===== src/rtl/ws2812b_pkg.sv =====
// Shared types and helpers for the WS2812B frame sequencer: FSM states,
// pixel width and the RGB-to-GRB wire-order reorder.
package ws2812b_pkg;

    localparam int PIX_W = 24;

    typedef enum logic [2:0] {
        IDLE,
        FETCH,
        SCALE,
        OFFER,
        DRAIN,
        DONE
    } state_e;

    // The LED expects green first on the wire.
    function automatic logic [PIX_W-1:0] rgb_to_grb(input logic [PIX_W-1:0] rgb);
        return {rgb[15:8], rgb[23:16], rgb[7:0]};
    endfunction

endpackage


===== src/rtl/ws2812b_pixbuf.sv =====
// Pixel buffer: one write port, one synchronous read port with 1-cycle latency.
// Contents are deliberately not reset so a host image survives a controller reset.
module ws2812b_pixbuf
    import ws2812b_pkg::*;
#(
    parameter int NUM_LEDS = 16,
    parameter int ADDR_W   = 8,
    parameter int IDX_W    = (NUM_LEDS > 1) ? $clog2(NUM_LEDS) : 1
) (
    input  logic             clk,
    input  logic             wr_en,
    input  logic [ADDR_W-1:0] wr_addr,
    input  logic [PIX_W-1:0] wr_data,
    input  logic [IDX_W-1:0] rd_addr,
    output logic [PIX_W-1:0] rd_data
);

    localparam logic [ADDR_W:0] DEPTH = (ADDR_W + 1)'(NUM_LEDS);

    logic [PIX_W-1:0] mem_q [NUM_LEDS];
    logic [PIX_W-1:0] rd_data_q;
    logic             wr_ok;

    // Out-of-range addresses are dropped rather than aliased onto low entries.
    assign wr_ok = wr_en && ({1'b0, wr_addr} < DEPTH);

    always_ff @(posedge clk) begin
        if (wr_ok) begin
            mem_q[wr_addr[IDX_W-1:0]] <= wr_data;
        end
        rd_data_q <= mem_q[rd_addr];
    end

    assign rd_data = rd_data_q;

endmodule


===== src/rtl/ws2812b_frame_ctrl.sv =====
// Frame sequencer: streams the pixel buffer, brightness-scaled and GRB-ordered,
// into the WS2812B encoder and waits out the encoder reset pulse per frame.
module ws2812b_frame_ctrl
    import ws2812b_pkg::*;
#(
    parameter int NUM_LEDS = 16,
    parameter int ADDR_W   = 8
) (
    input  logic              clk,
    input  logic              rst,
    input  logic              wr_en,
    input  logic [ADDR_W-1:0] wr_addr,
    input  logic [23:0]       wr_data,
    input  logic [ADDR_W:0]   frame_len,
    input  logic [7:0]        bright,
    input  logic              start,
    output logic              busy,
    output logic              done,
    output logic [15:0]       frame_count,
    output logic [23:0]       px_data,
    output logic              px_valid,
    output logic              px_latch,
    input  logic              px_ready
);

    localparam int              IDX_W   = (NUM_LEDS > 1) ? $clog2(NUM_LEDS) : 1;
    localparam logic [ADDR_W:0] MAX_LEN = (ADDR_W + 1)'(NUM_LEDS);

    // (c * (bright+1)) >> 8 keeps full scale exact at bright=255.
    function automatic logic [7:0] scale_ch(input logic [7:0] c, input logic [8:0] gain);
        return 8'((16'(c) * 16'(gain)) >> 8);
    endfunction

    function automatic logic [PIX_W-1:0] scale_px(input logic [PIX_W-1:0] rgb,
                                                  input logic [7:0] br);
        logic [8:0] gain;
        gain = {1'b0, br} + 9'd1;
        return {scale_ch(rgb[23:16], gain), scale_ch(rgb[15:8], gain), scale_ch(rgb[7:0], gain)};
    endfunction

    state_e            state_q, state_d;
    logic [ADDR_W-1:0] idx_q, idx_d;
    logic [ADDR_W:0]   len_q, len_d;
    logic [7:0]        bright_q, bright_d;
    logic [PIX_W-1:0]  px_data_q, px_data_d;
    logic              px_latch_q, px_latch_d;
    logic              px_valid_q, px_valid_d;
    logic [15:0]       frame_count_q, frame_count_d;
    logic [PIX_W-1:0]  rd_data;

    ws2812b_pixbuf #(
        .NUM_LEDS (NUM_LEDS),
        .ADDR_W   (ADDR_W),
        .IDX_W    (IDX_W)
    ) u_pixbuf (
        .clk     (clk),
        .wr_en   (wr_en),
        .wr_addr (wr_addr),
        .wr_data (wr_data),
        .rd_addr (idx_q[IDX_W-1:0]),
        .rd_data (rd_data)
    );

    always_ff @(posedge clk or posedge rst) begin
        if (rst) begin
            state_q       <= IDLE;
            idx_q         <= '0;
            len_q         <= '0;
            bright_q      <= '0;
            px_data_q     <= '0;
            px_latch_q    <= 1'b0;
            px_valid_q    <= 1'b0;
            frame_count_q <= '0;
        end else begin
            state_q       <= state_d;
            idx_q         <= idx_d;
            len_q         <= len_d;
            bright_q      <= bright_d;
            px_data_q     <= px_data_d;
            px_latch_q    <= px_latch_d;
            px_valid_q    <= px_valid_d;
            frame_count_q <= frame_count_d;
        end
    end

    always_comb begin
        state_d       = state_q;
        idx_d         = idx_q;
        len_d         = len_q;
        bright_d      = bright_q;
        px_data_d     = px_data_q;
        px_latch_d    = px_latch_q;
        px_valid_d    = px_valid_q;
        frame_count_d = frame_count_q;

        case (state_q)
            IDLE: begin
                if (start) begin
                    len_d    = (frame_len > MAX_LEN) ? MAX_LEN : frame_len;
                    bright_d = bright;
                    idx_d    = '0;
                    state_d  = (frame_len == '0) ? DONE : FETCH;
                end
            end
            FETCH: begin
                state_d = SCALE;
            end
            SCALE: begin
                px_data_d  = rgb_to_grb(scale_px(rd_data, bright_q));
                px_latch_d = ({1'b0, idx_q} == (len_q - (ADDR_W + 1)'(1)));
                px_valid_d = 1'b1;
                state_d    = OFFER;
            end
            OFFER: begin
                if (px_ready) begin
                    px_valid_d = 1'b0;
                    px_latch_d = 1'b0;
                    if (px_latch_q) begin
                        state_d = DRAIN;
                    end else begin
                        idx_d   = idx_q + ADDR_W'(1);
                        state_d = FETCH;
                    end
                end
            end
            // Encoder re-raises ready only after its latch/reset pulse.
            DRAIN: begin
                if (px_ready) begin
                    state_d = DONE;
                end
            end
            DONE: begin
                frame_count_d = frame_count_q + 16'd1;
                state_d       = IDLE;
            end
            default: begin
                state_d = IDLE;
            end
        endcase
    end

    assign busy        = (state_q != IDLE);
    assign done        = (state_q == DONE);
    assign frame_count = frame_count_q;
    assign px_data     = px_data_q;
    assign px_valid    = px_valid_q;
    assign px_latch    = px_latch_q;

endmodule


===== config.mk =====
export PLATFORM = ihp-sg13g2
export DESIGN_NAME = ws2812b_frame_ctrl
export DESIGN_NICKNAME = d
export VERILOG_FILES = /design/src/rtl/ws2812b_pkg.sv /design/src/rtl/ws2812b_pixbuf.sv /design/src/rtl/ws2812b_frame_ctrl.sv
export SDC_FILE = /design/constraint.sdc
export NUM_CORES = 1
export LEC_CHECK = 0
export ABC_AREA = 1
export ABC_CLOCK_PERIOD_IN_PS = 3550
export BUFFER_PORTS_ARGS = -buffer_cell sg13g2_buf_2
export CORE_MARGIN = 25
export CORE_UTILIZATION = 62
export DETAILED_ROUTE_END_ITERATION = 6
export GPL_TIMING_DRIVEN = 1
export PLACE_DENSITY_LB_ADDON = 0.3
export SYNTH_ARGS = -nofsm -noshare
export SYNTH_HDL_FRONTEND = slang
export SYNTH_SLANG_ARGS = --single-unit
export TNS_END_PERCENT = 100

===== constraint.sdc =====
create_clock -name clk -period 3.55 [get_ports clk]
set_input_delay 0.1775 -clock clk [delete_from_list [all_inputs] [get_ports clk]]
set_output_delay 0.1775 -clock clk [all_outputs]
set_load 0.05 [all_outputs]

==> summary.md, run 1 <==
| Metric | Value |
|---|---|
| Min cycle time layout | `about 3.2 ns` |
| Deepest level of the CTS H-tree | `4` |
| Setup violations, final | `0` |
| Pint | `around 15 mW` |
| RSZ-0062 raised after global routing | `false` |
| Syn avg cell area | `~14 um2` |
| WP data arrival | `3.38 ns` |
| Maximum single-stage delay on the critical path | `between 0.2 and 0.3 ns` |
| Kind of critical path | `reg -> reg` |
| I/O pin count | `98` |
| Relative contribution of the clock network to total power | `a little under a quarter` |
| TritonRoute pass-1 iters | `5` |
| Metal3 Use GR | `between 15 and 20%` |
| Final Cycle Share | `89.7%` |
| Sequential cell area | `between 0.02 and 0.025 mm2` |
| Synth unique cells | `37` |
| FF+latch count, synth | `474` |
| Switching part of the total | `33.7%` |
| Fraction of Metal2 tracks used by global routing | `29.3%` |
| Category of cells accounting for the largest share of critical-path delay | `simple AND/OR/NAND/NOR gates` |
| Initial antenna violation count | `0` |
| Weighted congestion at the end of routability-driven global placement | `about 0.5` |
| Max-fanout violation count | `1` |
| Worst Clk Skew | `approximately 0.011 ns` |
| Power Density | `roughly 380 mW/mm2` |
| Post-detailed-route via-to-cell ratio | `approximately 5.9` |
| Leakage dissipation | `1730 nW` |
| Most common cell after layout, fill and taps aside | `nand2_1` |
| Post-synthesis cell area | `a little over 0.05 mm2` |
| Vias after detailed routing | `25,300` |
| Warnings, synthesis | `1` |
| Cell type with the largest total area after synthesis | `dfrbpq_1` |
| Starting utilization of the core area | `between 60 and 70%` |
| CP startpoint kind | `flip-flop` |
| P_sw | `between 7 and 8 mW` |
| Aggregate global-route resource usage | `between 10% and 20%` |
| Vertical die dimension | `between 300 and 400 um` |
| Critical Path End Type | `flip-flop` |
| Die Outline Area | `around 0.11 mm2` |
| Sequential power share | `about 38%` |
| Final Hold Viols | `0` |
| Top area cells in the synthesized netlist | `dfrbpq_1 (46%), nand2_1 (10%), o21ai_1 (10%), nor2_1 (5.7%), xnor2_1 (3.8%)` |
| Global-route Metal4 utilization | `0.507%` |
| Cell with the largest stage delay on the worst path | `dfrbpq_1` |
| Critical path buffer and inverter count | `2` |
| Max clock buf depth | `3` |
| Clock transition time at the flip-flop clock pins of the worst setup and hold paths | `~0.02 ns` |
| Status | `complete, but fails checks` |
| Clock sink total | `roughly 470` |
| Highest-count cells in the layout ignoring fill and taps | `nand2_1 (703), o21ai_1 (556), dfrbpq_1 (474)` |
| Most used routing layer in global routing | `Metal2` |
| Violated checks | `max-fanout violations` |
| Proportion of layout cells with a drive suffix above 1 | `about 6.5%` |
| Maximum clock frequency | `roughly 310 MHz` |
| First-iteration detailed-routing DRC count | `approximately 1,500` |
| Cell Chain, Critical Path | `nand2_2 > nor2_2 > nand4_1 > nor2_2 > inv_2 > nand2b_1 > nand2_1 > buf_1 > nor2_1 > xnor2_1 > xor2_1 > o21ai_1 > xnor2_1 > xnor2_1 > nand2b_1 > nand2_1 > nor2_1 > nand3_1 > nand2_1 > nand2_2 > nand2_2 > nand2_2 > nand3_1 > nand2_1` |
| Count of port buffers added during placement | `97` |
| Post-layout power | `around 22 mW` |
| Critical path data required time | `between 3 and 4 ns` |
| Routed length per instance | `between 20 and 25 um` |
| Largest net degree at the start of global routing | `17` |
| Wire length of the first global-routing pass | `between 150,000 and 200,000 um` |
| Half-perimeter wire length of the detailed placement result | `78,100 um` |
| Path class of the lowest-slack min-delay path | `in -> reg` |
| Worst Setup Slack, final | `~0.37 ns` |
| CTS tree | `built` |
| Residual DRC count | `0` |
| Least-Margin Pin Slew | `slightly above 0.5 ns` |
| Tapcells | `0` |
| Core Footprint | `around 0.081 mm2` |
| Number of inserted filler cells in the final layout | `between 3,000 and 4,000` |
| Highest ir drop seen on vdd | `between 0.015 and 0.02 V` |
| Number of global-route vias before repair | `between 20,000 and 25,000` |
| Area used by multi-input combinational logic | `between 0.02 and 0.025 mm2` |
| Maximum fanout count along the critical path | `8` |
| TritonCTS buffer count | `slightly below 80` |
| ANT nets after route | `0` |
| Final net count | `roughly 4,300` |
| Placement-stage worst setup slack | `0.414 ns` |
| Sum of routed wire length over all layers | `102,000 um` |
| Grt ovf | `0` |
| Clock Latency Late Sink | `0.32 ns` |
| Die outline width | `between 300 and 400 um` |
| Combinational Power Share | `39.6%` |
| Leading register cell type out of synthesis | `dfrbpq_1` |
| Setup TNS | `0 ns` |
| Slew Limit Fails | `0` |
| Count of max-cap constraint violations | `0` |
| Max_slew headroom | `between 70% and 80%` |
| Area share of the largest cell type after synthesis | `a little under half` |
| Buffer type at the clock tree root | `buf_16` |
| Synth-to-Final Area Change | `15.0%` |
| Sequential share of the synthesized area | `46.0%` |
| Floorplan row count | `75` |
| Synthesized netlist cell count | `between 3,000 and 4,000` |
## flip-flops by register name (all words and copies together), names as in the netlist
register          cells
u_pixbuf.mem_q      384
len_q                 5
frame_count          16
px_data              24
px_valid              1
u_pixbuf.rd_data     24
state_q               3
px_latch              1
bright_q              8
idx_q                 8
## repair_timing
action	in CTS	in global routing
setup endpoints to repair	0	1
endpoints found under the hold margin	8	0
gates resized for setup	0	2
hold buffers	8	0
setup buffers	0	0
## tightest hold or removal path, delay by kind of cell
| kind | cells | cell delay, ns |
|---|---|---|
| compound gates | 1 | 0.05 |
| simple gates | 1 | 0.04 |
| buf+inv | 1 | 0.06 |
## cells in the mapped netlist (all sizes together) (61+ instances only)
library cell  instances
nand2               757
buf                 254
nor2                420
nand2b               73
nor4                 61
inv                 281
dfrbpq              474
xor2                 72
nand3               173
xnor2               133
a21oi               148
o21ai               556
nor3                 62
## path summary, 6_finish.rpt
| path | slack (ns) | start | end | depth (start not counted) |
|---|---|---|---|---|
| worst max-delay path | 0.37 | bright_q[1] | px_data[14] | 24 |
| worst min-delay path | 0.06 | bright[2] | bright_q[2] | 3 |
| worst max register to register | 0.37 | bright_q[1] | px_data[14] | 24 |
| worst min register to register | 0.28 | frame_count[15] | frame_count[15] | 1 |
| max in group asynchronous | 2.49 | rst | bright_q[0] | 5 |
| min in group asynchronous | 0.20 | rst | frame_count[10] | 2 |
## power by group through the flow
stage,clock network (mW),logic [mW],registers [mW]
floorplan,0,6.78,8.48
global placement,0,8.39,8.36
detailed placement,0,8.59,8.38
CTS,5.00,8.64,8.32
global route,5.20,9.69,8.37
finish,5.00,8.72,8.33
## layer usage
layer | vias to the layer above | part of all wire (%) | wire length (um)
Metal5 | - | 0.015 | 15
Metal1 | 13000 | - | -
Metal3 | 811 | 43 | 43500
Metal2 | 11500 | 52 | 53100
Metal4 | 2 | 5.5 | 5630
## through the flow
| step | hold WS, ns | cell area [um2] | cells | utilization [%] |
|---|---|---|---|---|
| 2_1_floorplan | 0.266 | 53400 | 4038 | - |
| 3_3_place_gp | 0.276 | 54200 | 4179 | 67.2 |
| 5_1_grt | 0.0239 | 58100 | 4269 | 72.0 |
| 3_5_place_dp | 0.272 | 54200 | 4179 | 67.2 |
| 4_1_cts | 0.00435 | 58100 | 4269 | 72.0 |
| 6_report | 0.0597 | 58100 | 4270 | 72.0 |
## logic make-up (layout without fill, tap and decap cells)
group | Yosys count | after routing | synth area share [%]
xor gates and xnor gates | 205 | 205 | 5.89
muxes | 2 | 2 | 0.0755
buffers and inverters | 535 | 766 | 7.58
DFF | 474 | 474 | 46.0
and+or+nand+nor | 1651 | 1651 | 26.4
AOI/OAI and AO/OA | 763 | 763 | 14.1
other | 1 | 409 | 0.0144
## cell type report
cell class,count,area share (%)
Multi-Input combinational cell,2621,40.3
Sequential cell,474,40.0
Tie cell,408,5.10
Antenna cell,1,0.00937
Inverter,281,2.67
Clock buffer,82,6.40
Timing Repair Buffer,403,5.49
(Power assumes the default switching activity.)
==> run 2, diff against run 1 <==
CELL_PAD_IN_SITES_DETAIL_PLACEMENT = 2   (was unset)
CELL_PAD_IN_SITES_GLOBAL_PLACEMENT = 2   (was unset)
CORE_UTILIZATION = 40   (was 62)
PLACE_DENSITY_LB_ADDON = 0.15   (was 0.3)
==> run 2 against run 1 <==
  * The run still ends with max-fanout violations unresolved
  * Die area is 46% higher
  * Worst setup slack got worse by 0.030 ns
  * Final area rose by 1.1%
  * Non-clock buffer count rose by 50
  * Largest cell class unchanged
==> summary.md, run 2 (synthesis gave the netlist of run 1 again) <==
| Metric | Value |
|---|---|
| Buffer type at the clock tree root | `buf_16` |
| Reg-to-reg setup timing slack | `0.34 ns (-0.03 ns)` |
| Count of max-cap constraint violations | `0 (unchanged)` |
| Number of global-route vias before repair | `27,500 (+12%)` |
| CP startpoint kind | `flip-flop` |
| WP data arrival | `3.46 ns (+0.08 ns)` |
| Final net count | `4,370 (+1.2%)` |
| Routed length per instance | `29.8 um (+24%)` |
| Vertical die dimension | `405 um (+21%)` |
| Highest-count cells in the layout ignoring fill and taps | `nand2_1 (703), o21ai_1 (556), dfrbpq_1 (474)` |
| Core Footprint | `0.125 mm2 (+55%)` |
| Metal4 Routed Length | `2070 um (-63%)` |
| Start of the worst register-to-register path | `bright_q[1]` |
| Setup TNS | `0 ns (unchanged)` |
| Die Outline Area | `0.164 mm2 (+46%)` |
| Vias after detailed routing | `25,400 (+0.38%)` |
| Floorplan row count | `93 (+24%)` |
| Sequential power share | `36.8% (-1.0 points)` |
| Placement-stage worst setup slack | `0.255 ns (-0.159 ns)` |
| Aggregate global-route resource usage | `10.0% (-1.7 points)` |
| Wire length of the first global-routing pass | `195,000 um (+23%)` |
| Power Density | `386 mW/mm2 (+1.7%)` |
| Leakage dissipation | `4290 nW (+150%)` |
| Worst hold path depth | `3 (unchanged)` |
| Initial antenna violation count | `0 (unchanged)` |
| TritonRoute pass-1 iters | `5 (unchanged)` |
| Post-route Metal2 wirelength | `72,400 um (+36%)` |
| Pint | `14.7 mW (+0.42%)` |
| Least-Margin Pin Slew | `0.758 ns (+0.248 ns)` |
| Grt ovf | `0 (unchanged)` |
| Final Hold Viols | `0 (unchanged)` |
| Setup violations, final | `0 (unchanged)` |
| Status | `complete, but fails checks` |
| Relative contribution of the clock network to total power | `22.5% (-0.2 points)` |
| Max-fanout violation count | `1 (unchanged)` |
| Tapcells | `0 (unchanged)` |
| Hold Crit Endpoint | `u_pixbuf.mem_q[8][12]` |
| Clock Latency Late Sink | `0.37 ns (+0.05 ns)` |
| Slew Limit Fails | `0 (unchanged)` |
| Kind of critical path | `reg -> reg` |
| Final Cycle Share | `90.5% (+0.83 points)` |
| Count of cells along the worst register-to-register path | `25 (+4.2%)` |
| First-iteration detailed-routing DRC count | `1,174 (-23%)` |
| Worst Clk Skew | `0.0489 ns (+0.0375 ns)` |
| Starting utilization of the core area | `40.5% (-22 points)` |
| Path class of the lowest-slack min-delay path | `in -> reg` |
| Deepest level of the CTS H-tree | `4 (unchanged)` |
| Count of port buffers added during placement | `97 (unchanged)` |
| Critical path data required time | `3.80 ns (+0.05 ns)` |
| Synth-to-Final Area Change | `16.3%` |
| Endpoint of the worst register-to-register path | `px_data[12]` |
| Proportion of layout cells with a drive suffix above 1 | `6.74% (+0.25 points)` |
| Maximum clock frequency | `311 MHz (-0.92%)` |
| RSZ-0062 raised after global routing | `false` |
| Min cycle time layout | `3.21 ns (+0.0296 ns)` |
| Combinational Power Share | `40.7% (+1.1 points)` |
| Largest net degree at the start of global routing | `17 (unchanged)` |
| Number of antenna cells inserted | `0 (-1)` |
| Die outline width | `405 um (+21%)` |
| P_sw | `7.98 mW (+7.3%)` |
| Violated checks | `max-fanout violations` |
| Final worst hold slack | `0.115 ns (+0.0555 ns)` |
| CTS tree | `built` |
| I/O pin count | `98 (unchanged)` |
| Weighted congestion at the end of routability-driven global placement | `0.478 (-4.3%)` |
| Worst min-delay path startpoint | `wr_data[12]` |
| Most common cell after layout, fill and taps aside | `nand2_1` |
| Maximum fanout count along the critical path | `8 (unchanged)` |
| Post-detailed-route via-to-cell ratio | `5.87 (-0.75%)` |
| Fin util | `47.1% (-25 points)` |
| Residual DRC count | `0 (unchanged)` |
| Max clock buf depth | `3 (unchanged)` |
| Clock sink total | `474 (unchanged)` |
| Max_slew headroom | `69.8% (-9.9 points)` |
| Worst Setup Slack, final | `0.337 ns (-0.0296 ns)` |
| Critical Path End Type | `flip-flop` |
| Highest ir drop seen on vdd | `0.0411 V (+130%)` |
| Sum of Metal3 wire segment lengths after detailed routing | `54,000 um (+24%)` |
| Clock transition time at the flip-flop clock pins of the worst setup and hold paths | `0.02 ns (about the same)` |
| ANT nets after route | `0 (unchanged)` |
| Number of flip-flops under the largest register name | `384 (unchanged)` |
| TritonCTS buffer count | `77 (unchanged)` |
| Switching part of the total | `35.2% (+1.5 points)` |
| Sum of routed wire length over all layers | `128,000 um (+26%)` |
| Half-perimeter wire length of the detailed placement result | `98,700 um (+26%)` |
==> run 2: changes by cell type in the layout (fill, tap and decap cells not counted) <==
cell	delta
antennanp	-1
buf_1	+11
dlygate4sd3_1	+25
buf_4	+1
buf_2	+13
==> run 2: layout make-up <==
cell class | count | area (um2)
flip-flops and latches | 474 | 23200
inverters | 281 | 1550
tie cells | 408 | 2960
multi-input cells | 2621 | 23400
repair buffers | 453 | 3810
clock buffers | 82 | 3720
fillers | 8380 | 66000
==> run 2: what timing repair did <==
item | 4_1_cts | 5_1_grt
setup endpoints to repair | 0 | 7
setup buffers | 0 | 6
resized for setup | 0 | 2
hold buffers | 12 | 21
endpoints found under the hold margin | 13 | 43
==> run 2: layer usage <==
metal / vias to the layer above / global-route usage, % / part of all wire, %
Metal1: 13100 / - / -
Metal2: 12000 / 25.4 / 56
Metal3: 247 / 15.4 / 42
Metal4: 2 / 0.102 / 1.6
Metal5: - / 0 / 0.0054
==> run 2: critical path, cell delays in order (launching register included) <==
cell	delay [ns]
dfrbpq_1	0.25
nand3_1	0.21
nand2_2	0.15
buf_1	0.25
buf_1	0.24
nor2_1	0.13
xnor2_1	0.13
nand2_1	0.10
nand3_1	0.06
nor2b_1	0.12
xor2_1	0.15
xnor2_1	0.15
xnor2_1	0.14
nor2_1	0.06
nor2_1	0.09
nand3_1	0.09
nand2_1	0.05
nand2_1	0.08
nand2_1	0.05
nand2_1	0.07
nand2_1	0.06
nand3_1	0.10
and2_1	0.12
o21ai_1	0.11
xnor2_1	0.11
a21oi_1	0.07
==> run 2: worst max path at each step <==
stage / slack [ns] / startpoint / cells past startpoint / endpoint
4_1_cts: 0.26 / bright_q[0] / 26 / px_data[7]
5_1_grt: 0.005 / bright_q[1] / 27 / px_data[7]
6_report: 0.34 / bright_q[1] / 25 / px_data[12]
3_3_place_gp: 0.40 / bright_q[1] / 22 / px_data[6]
2_1_floorplan: 0.88 / bright_q[0] / 28 / px_data[6]
3_5_place_dp: 0.25 / bright_q[0] / 25 / px_data[12]
==> run 2: power groups by stage <==
| stage | Sequential [mW] | Combinational [mW] | Clock [mW] |
|---|---|---|---|
| after floorplan | 8.48 | 6.78 | 0 |
| after global placement | 8.38 | 8.95 | 0 |
| after detailed placement | 8.39 | 9.19 | 0 |
| after CTS | 8.34 | 9.25 | 5.13 |
| after global routing | 8.38 | 10.4 | 5.35 |
| final | 8.33 | 9.22 | 5.11 |
==> run 2: per-stage QoR <==
stage          std cells  area [um2]  power (mW)
2_1_floorplan       4038       53400        15.3
5_1_grt             4319       58700        24.1
6_report            4319       58700        22.7
3_5_place_dp        4198       54400        17.6
4_1_cts             4292       58300        22.7
3_3_place_gp        4198       54400        17.3
==> run 3, diff against run 2 <==
CORE_UTILIZATION = 41   (was 40)
SYNTH_HIERARCHICAL = 1   (was unset)
==> run 3 against run 2 <==
  * Combinational power decreased by 17%
  * Clock skew shrank 0.026 ns
  * Hold slack worse by 0.050 ns
  * Critical path type unchanged
  * Die area rose by 17%
  * Via count is 21% higher
  * The flow still finishes with violations (max-fanout violations)
==> summary.md, run 3 <==
| Metric | Value |
|---|---|
| Status | `complete, but fails checks` |
| Violated checks | `max-fanout violations` |
| Area used by multi-input combinational logic | `0.0309 mm2 (+32%)` |
| Path class of the lowest-slack min-delay path | `in -> reg` |
| Post-synthesis cell area | `0.0616 mm2 (+22%)` |
| Floorplan row count | `102 (+9.7%)` |
| Warnings, synthesis | `4 (+3)` |
| Final Hold Viols | `0 (unchanged)` |
| Dominant combinational cell family by area after synthesis | `simple AND/OR/NAND/NOR gates` |
| Final net count | `5,197 (+19%)` |
| Final Cycle Share | `92.2% (+1.7 points)` |
| Number of global-route vias before repair | `32,700 (+19%)` |
| Max_slew headroom | `65.6% (-4.2 points)` |
| Sequential power share | `39.1% (+2.3 points)` |
| Cell type with the largest total area after synthesis | `dfrbpq_1` |
| Vertical die dimension | `438 um (+8.0%)` |
| Maximum fanout count along the critical path | `7 (-1)` |
| TritonCTS buffer count | `77 (unchanged)` |
| Top cells by count, synth | `nand2_1 (899), nand2_2 (599), dfrbpq_1 (474)` |
| Cell with the largest stage delay on the worst path | `dfrbpq_1` |
| Critical Path End Type | `flip-flop` |
| Synthesized netlist cell count | `4,433 (+22%)` |
| Worst Setup Slack, final | `0.277 ns (-0.0599 ns)` |
| First-iteration detailed-routing DRC count | `1,441 (+23%)` |
| Placement-stage worst setup slack | `0.128 ns (-0.127 ns)` |
| Area share of and/or/nand/nor cells after synthesis | `41.9% (+16 points)` |
| Die outline width | `438 um (+8.0%)` |
| Initial antenna violation count | `2 (+2)` |
| CTS tree | `built` |
| Synth-to-Final Area Change | `9.13%` |
| Share of cell area taken by muxes after synthesis | `0.0589% (-0.017 points)` |
| Area fraction in compound gates after synthesis | `3.48% (-11 points)` |
| Sequential cell area | `0.0232 mm2 (unchanged)` |
| Proportion of layout cells with a drive suffix above 1 | `16.2% (+9.5 points)` |
| Area share of the largest cell type after synthesis | `37.7% (-8.3 points)` |
| Leakage dissipation | `5280 nW (+23%)` |
| WP data arrival | `3.50 ns (+0.04 ns)` |
| Die Outline Area | `0.192 mm2 (+17%)` |
| Deepest level of the CTS H-tree | `4 (unchanged)` |
| Buffer type at the clock tree root | `buf_16` |
| Switching part of the total | `33.8% (-1.4 points)` |
| Syn avg cell area | `13.9 um2 (about the same)` |
| Synth unique cells | `36 (-2.7%)` |
| Number of flip-flops under the largest register name | `384 (unchanged)` |
| I/O pin count | `98 (unchanged)` |
| Min cycle time layout | `3.27 ns (+0.0599 ns)` |
| Count of max-cap constraint violations | `0 (unchanged)` |
| Half-perimeter wire length of the detailed placement result | `129,000 um (+30%)` |
| Count of port buffers added during placement | `97 (unchanged)` |
| Clock Latency Late Sink | `0.34 ns (-0.03 ns)` |
| Tapcells | `0 (unchanged)` |
| Top area cells in the synthesized netlist | `dfrbpq_1 (38%), nand2_1 (11%), nand2_2 (11%), nand4_1 (6.9%), nand3_1 (6.4%)` |
| Max clock buf depth | `3 (unchanged)` |
| Clock transition time at the flip-flop clock pins of the worst setup and hold paths | `0.03 ns (about the same)` |
| Aggregate global-route resource usage | `11.1% (+1.1 points)` |
| Core Footprint | `0.149 mm2 (+20%)` |
| Pint | `14.0 mW (-4.8%)` |
| Final worst hold slack | `0.0652 ns (-0.0499 ns)` |
| Clock sink total | `474 (unchanged)` |
| Sequential share of the synthesized area | `37.7% (-8.3 points)` |
| P_sw | `7.15 mW (-10%)` |
| Maximum single-stage delay on the critical path | `0.21 ns (-0.04 ns)` |
| Wire length of the first global-routing pass | `247,000 um (+27%)` |
| Leading register cell type out of synthesis | `dfrbpq_1` |
| Residual DRC count | `0 (unchanged)` |
| Cell repeated most along the worst path | `nand2_1` |
| Post-detailed-route via-to-cell ratio | `5.94 (+1.2%)` |
| Maximum clock frequency | `306 MHz (-1.8%)` |
| XOR/XNOR Fraction of Synth Area | `4.64% (-1.3 points)` |
| Highest-count cells in the layout ignoring fill and taps | `nand2_1 (899), nand2_2 (599), dfrbpq_1 (474)` |
| Kind of critical path | `reg -> reg` |
| Sum of routed wire length over all layers | `165,000 um (+28%)` |
| Most common cell after layout, fill and taps aside | `nand2_1` |
| ANT nets after route | `0 (unchanged)` |
| Largest net degree at the start of global routing | `17 (unchanged)` |
| Number of inserted filler cells in the final layout | `10,300 (+23%)` |
| Least-Margin Pin Slew | `0.863 ns (+0.105 ns)` |
| Routed length per instance | `32.1 um (+7.7%)` |
| TritonRoute pass-1 iters | `5 (unchanged)` |
| Starting utilization of the core area | `41.3% (+0.83 points)` |
| Vias after detailed routing | `30,600 (+21%)` |
| Grt ovf | `0 (unchanged)` |
| Most frequent cell after synthesis | `nand2_1` |
| Critical path data required time | `3.78 ns (-0.02 ns)` |
| Combinational Power Share | `36.4% (-4.3 points)` |
| Setup violations, final | `0 (unchanged)` |
| FF+latch count, synth | `474 (unchanged)` |
| Worst Clk Skew | `0.0230 ns (-0.0259 ns)` |
| Slew Limit Fails | `0 (unchanged)` |
| CP startpoint kind | `flip-flop` |
| Power Density | `314 mW/mm2 (-19%)` |
| Weighted congestion at the end of routability-driven global placement | `0.495 (+3.5%)` |
| Highest ir drop seen on vdd | `0.0111 V (-73%)` |
| Relative contribution of the clock network to total power | `24.5% (+2.0 points)` |
| Max-fanout violation count | `1 (unchanged)` |
==> run 3: critical path: cells and delay by family (launching register included) <==
family	cells	cell delay [ns]
buffers and inverters	4	0.54
flip-flops	1	0.21
AND/OR/NAND/NOR	21	1.78
XOR/XNOR	4	0.62
==> run 3: through the flow <==
stage          TNS (ns)  std cells  power [mW]  cell area (um2)  util (%)
2_1_floorplan         0       4840        14.1            64600         -
3_3_place_gp          0       5025        15.7            63000      42.3
3_5_place_dp          0       5025        15.9            63000      42.3
4_1_cts               0       5124        21.1            67000      44.9
5_1_grt         -0.0704       5147        22.3            67200      45.1
6_report              0       5148        21.1            67200      45.1
==> run 3: final timing paths <==
path | start | end | slack, ns | cells after the start
setup / recovery | bright_q[0] | px_data[22] | 0.28 | 29
hold / removal | wr_data[5] | u_pixbuf/mem_q[1][5] | 0.07 | 3
setup reg to reg | bright_q[0] | px_data[22] | 0.28 | 29
hold reg to reg | frame_count[15] | frame_count[15] | 0.28 | 1
max in group asynchronous | rst | bright_q[1] | 2.56 | 5
min in group asynchronous | rst | px_data[0] | 0.16 | 2
==> run 3: area by class of cell <==
type	instances	share of cell area, %
Antenna cell	2	0.0162
Sequential cell	474	34.5
Inverter	297	2.44
Timing Repair Buffer	603	7.16
Multi-Input combinational cell	3282	45.9
Clock buffer	82	5.53
Tie cell	408	4.40
==> run 3: logic make-up after synthesis <==
kind of cell	count (synthesis)
other cells	1
simple gates	2859
mux	2
compound gates	224
xor+xnor	197
buf+inv	676
flops	474
==> run 3: repair_timing <==
action | CTS | global route
setup buffers | 0 | 22
hold endpoints to repair | 21 | 0
resized for setup | 0 | 5
hold buffers | 17 | 0
setup endpoints to repair | 0 | 12
==> run 3: layer usage <==
| layer | global-route usage (%) | routed length, um | vias up |
|---|---|---|---|
| Metal3 | 16.4 | 67400 | 489 |
| Metal5 | 0 | 27 | - |
| Metal1 | - | - | 15800 |
| Metal4 | 0.338 | 4150 | 11 |
| Metal2 | 28.9 | 93500 | 14300 |
==> run 3: power by group through the flow <==
stage	clock network [mW]	registers, mW	logic, mW
CTS	5.19	8.27	7.66
global placement	0	8.31	7.38
floorplan	0	8.37	5.73
global route	5.42	8.32	8.61
detailed placement	0	8.32	7.61
finish	5.17	8.27	7.69
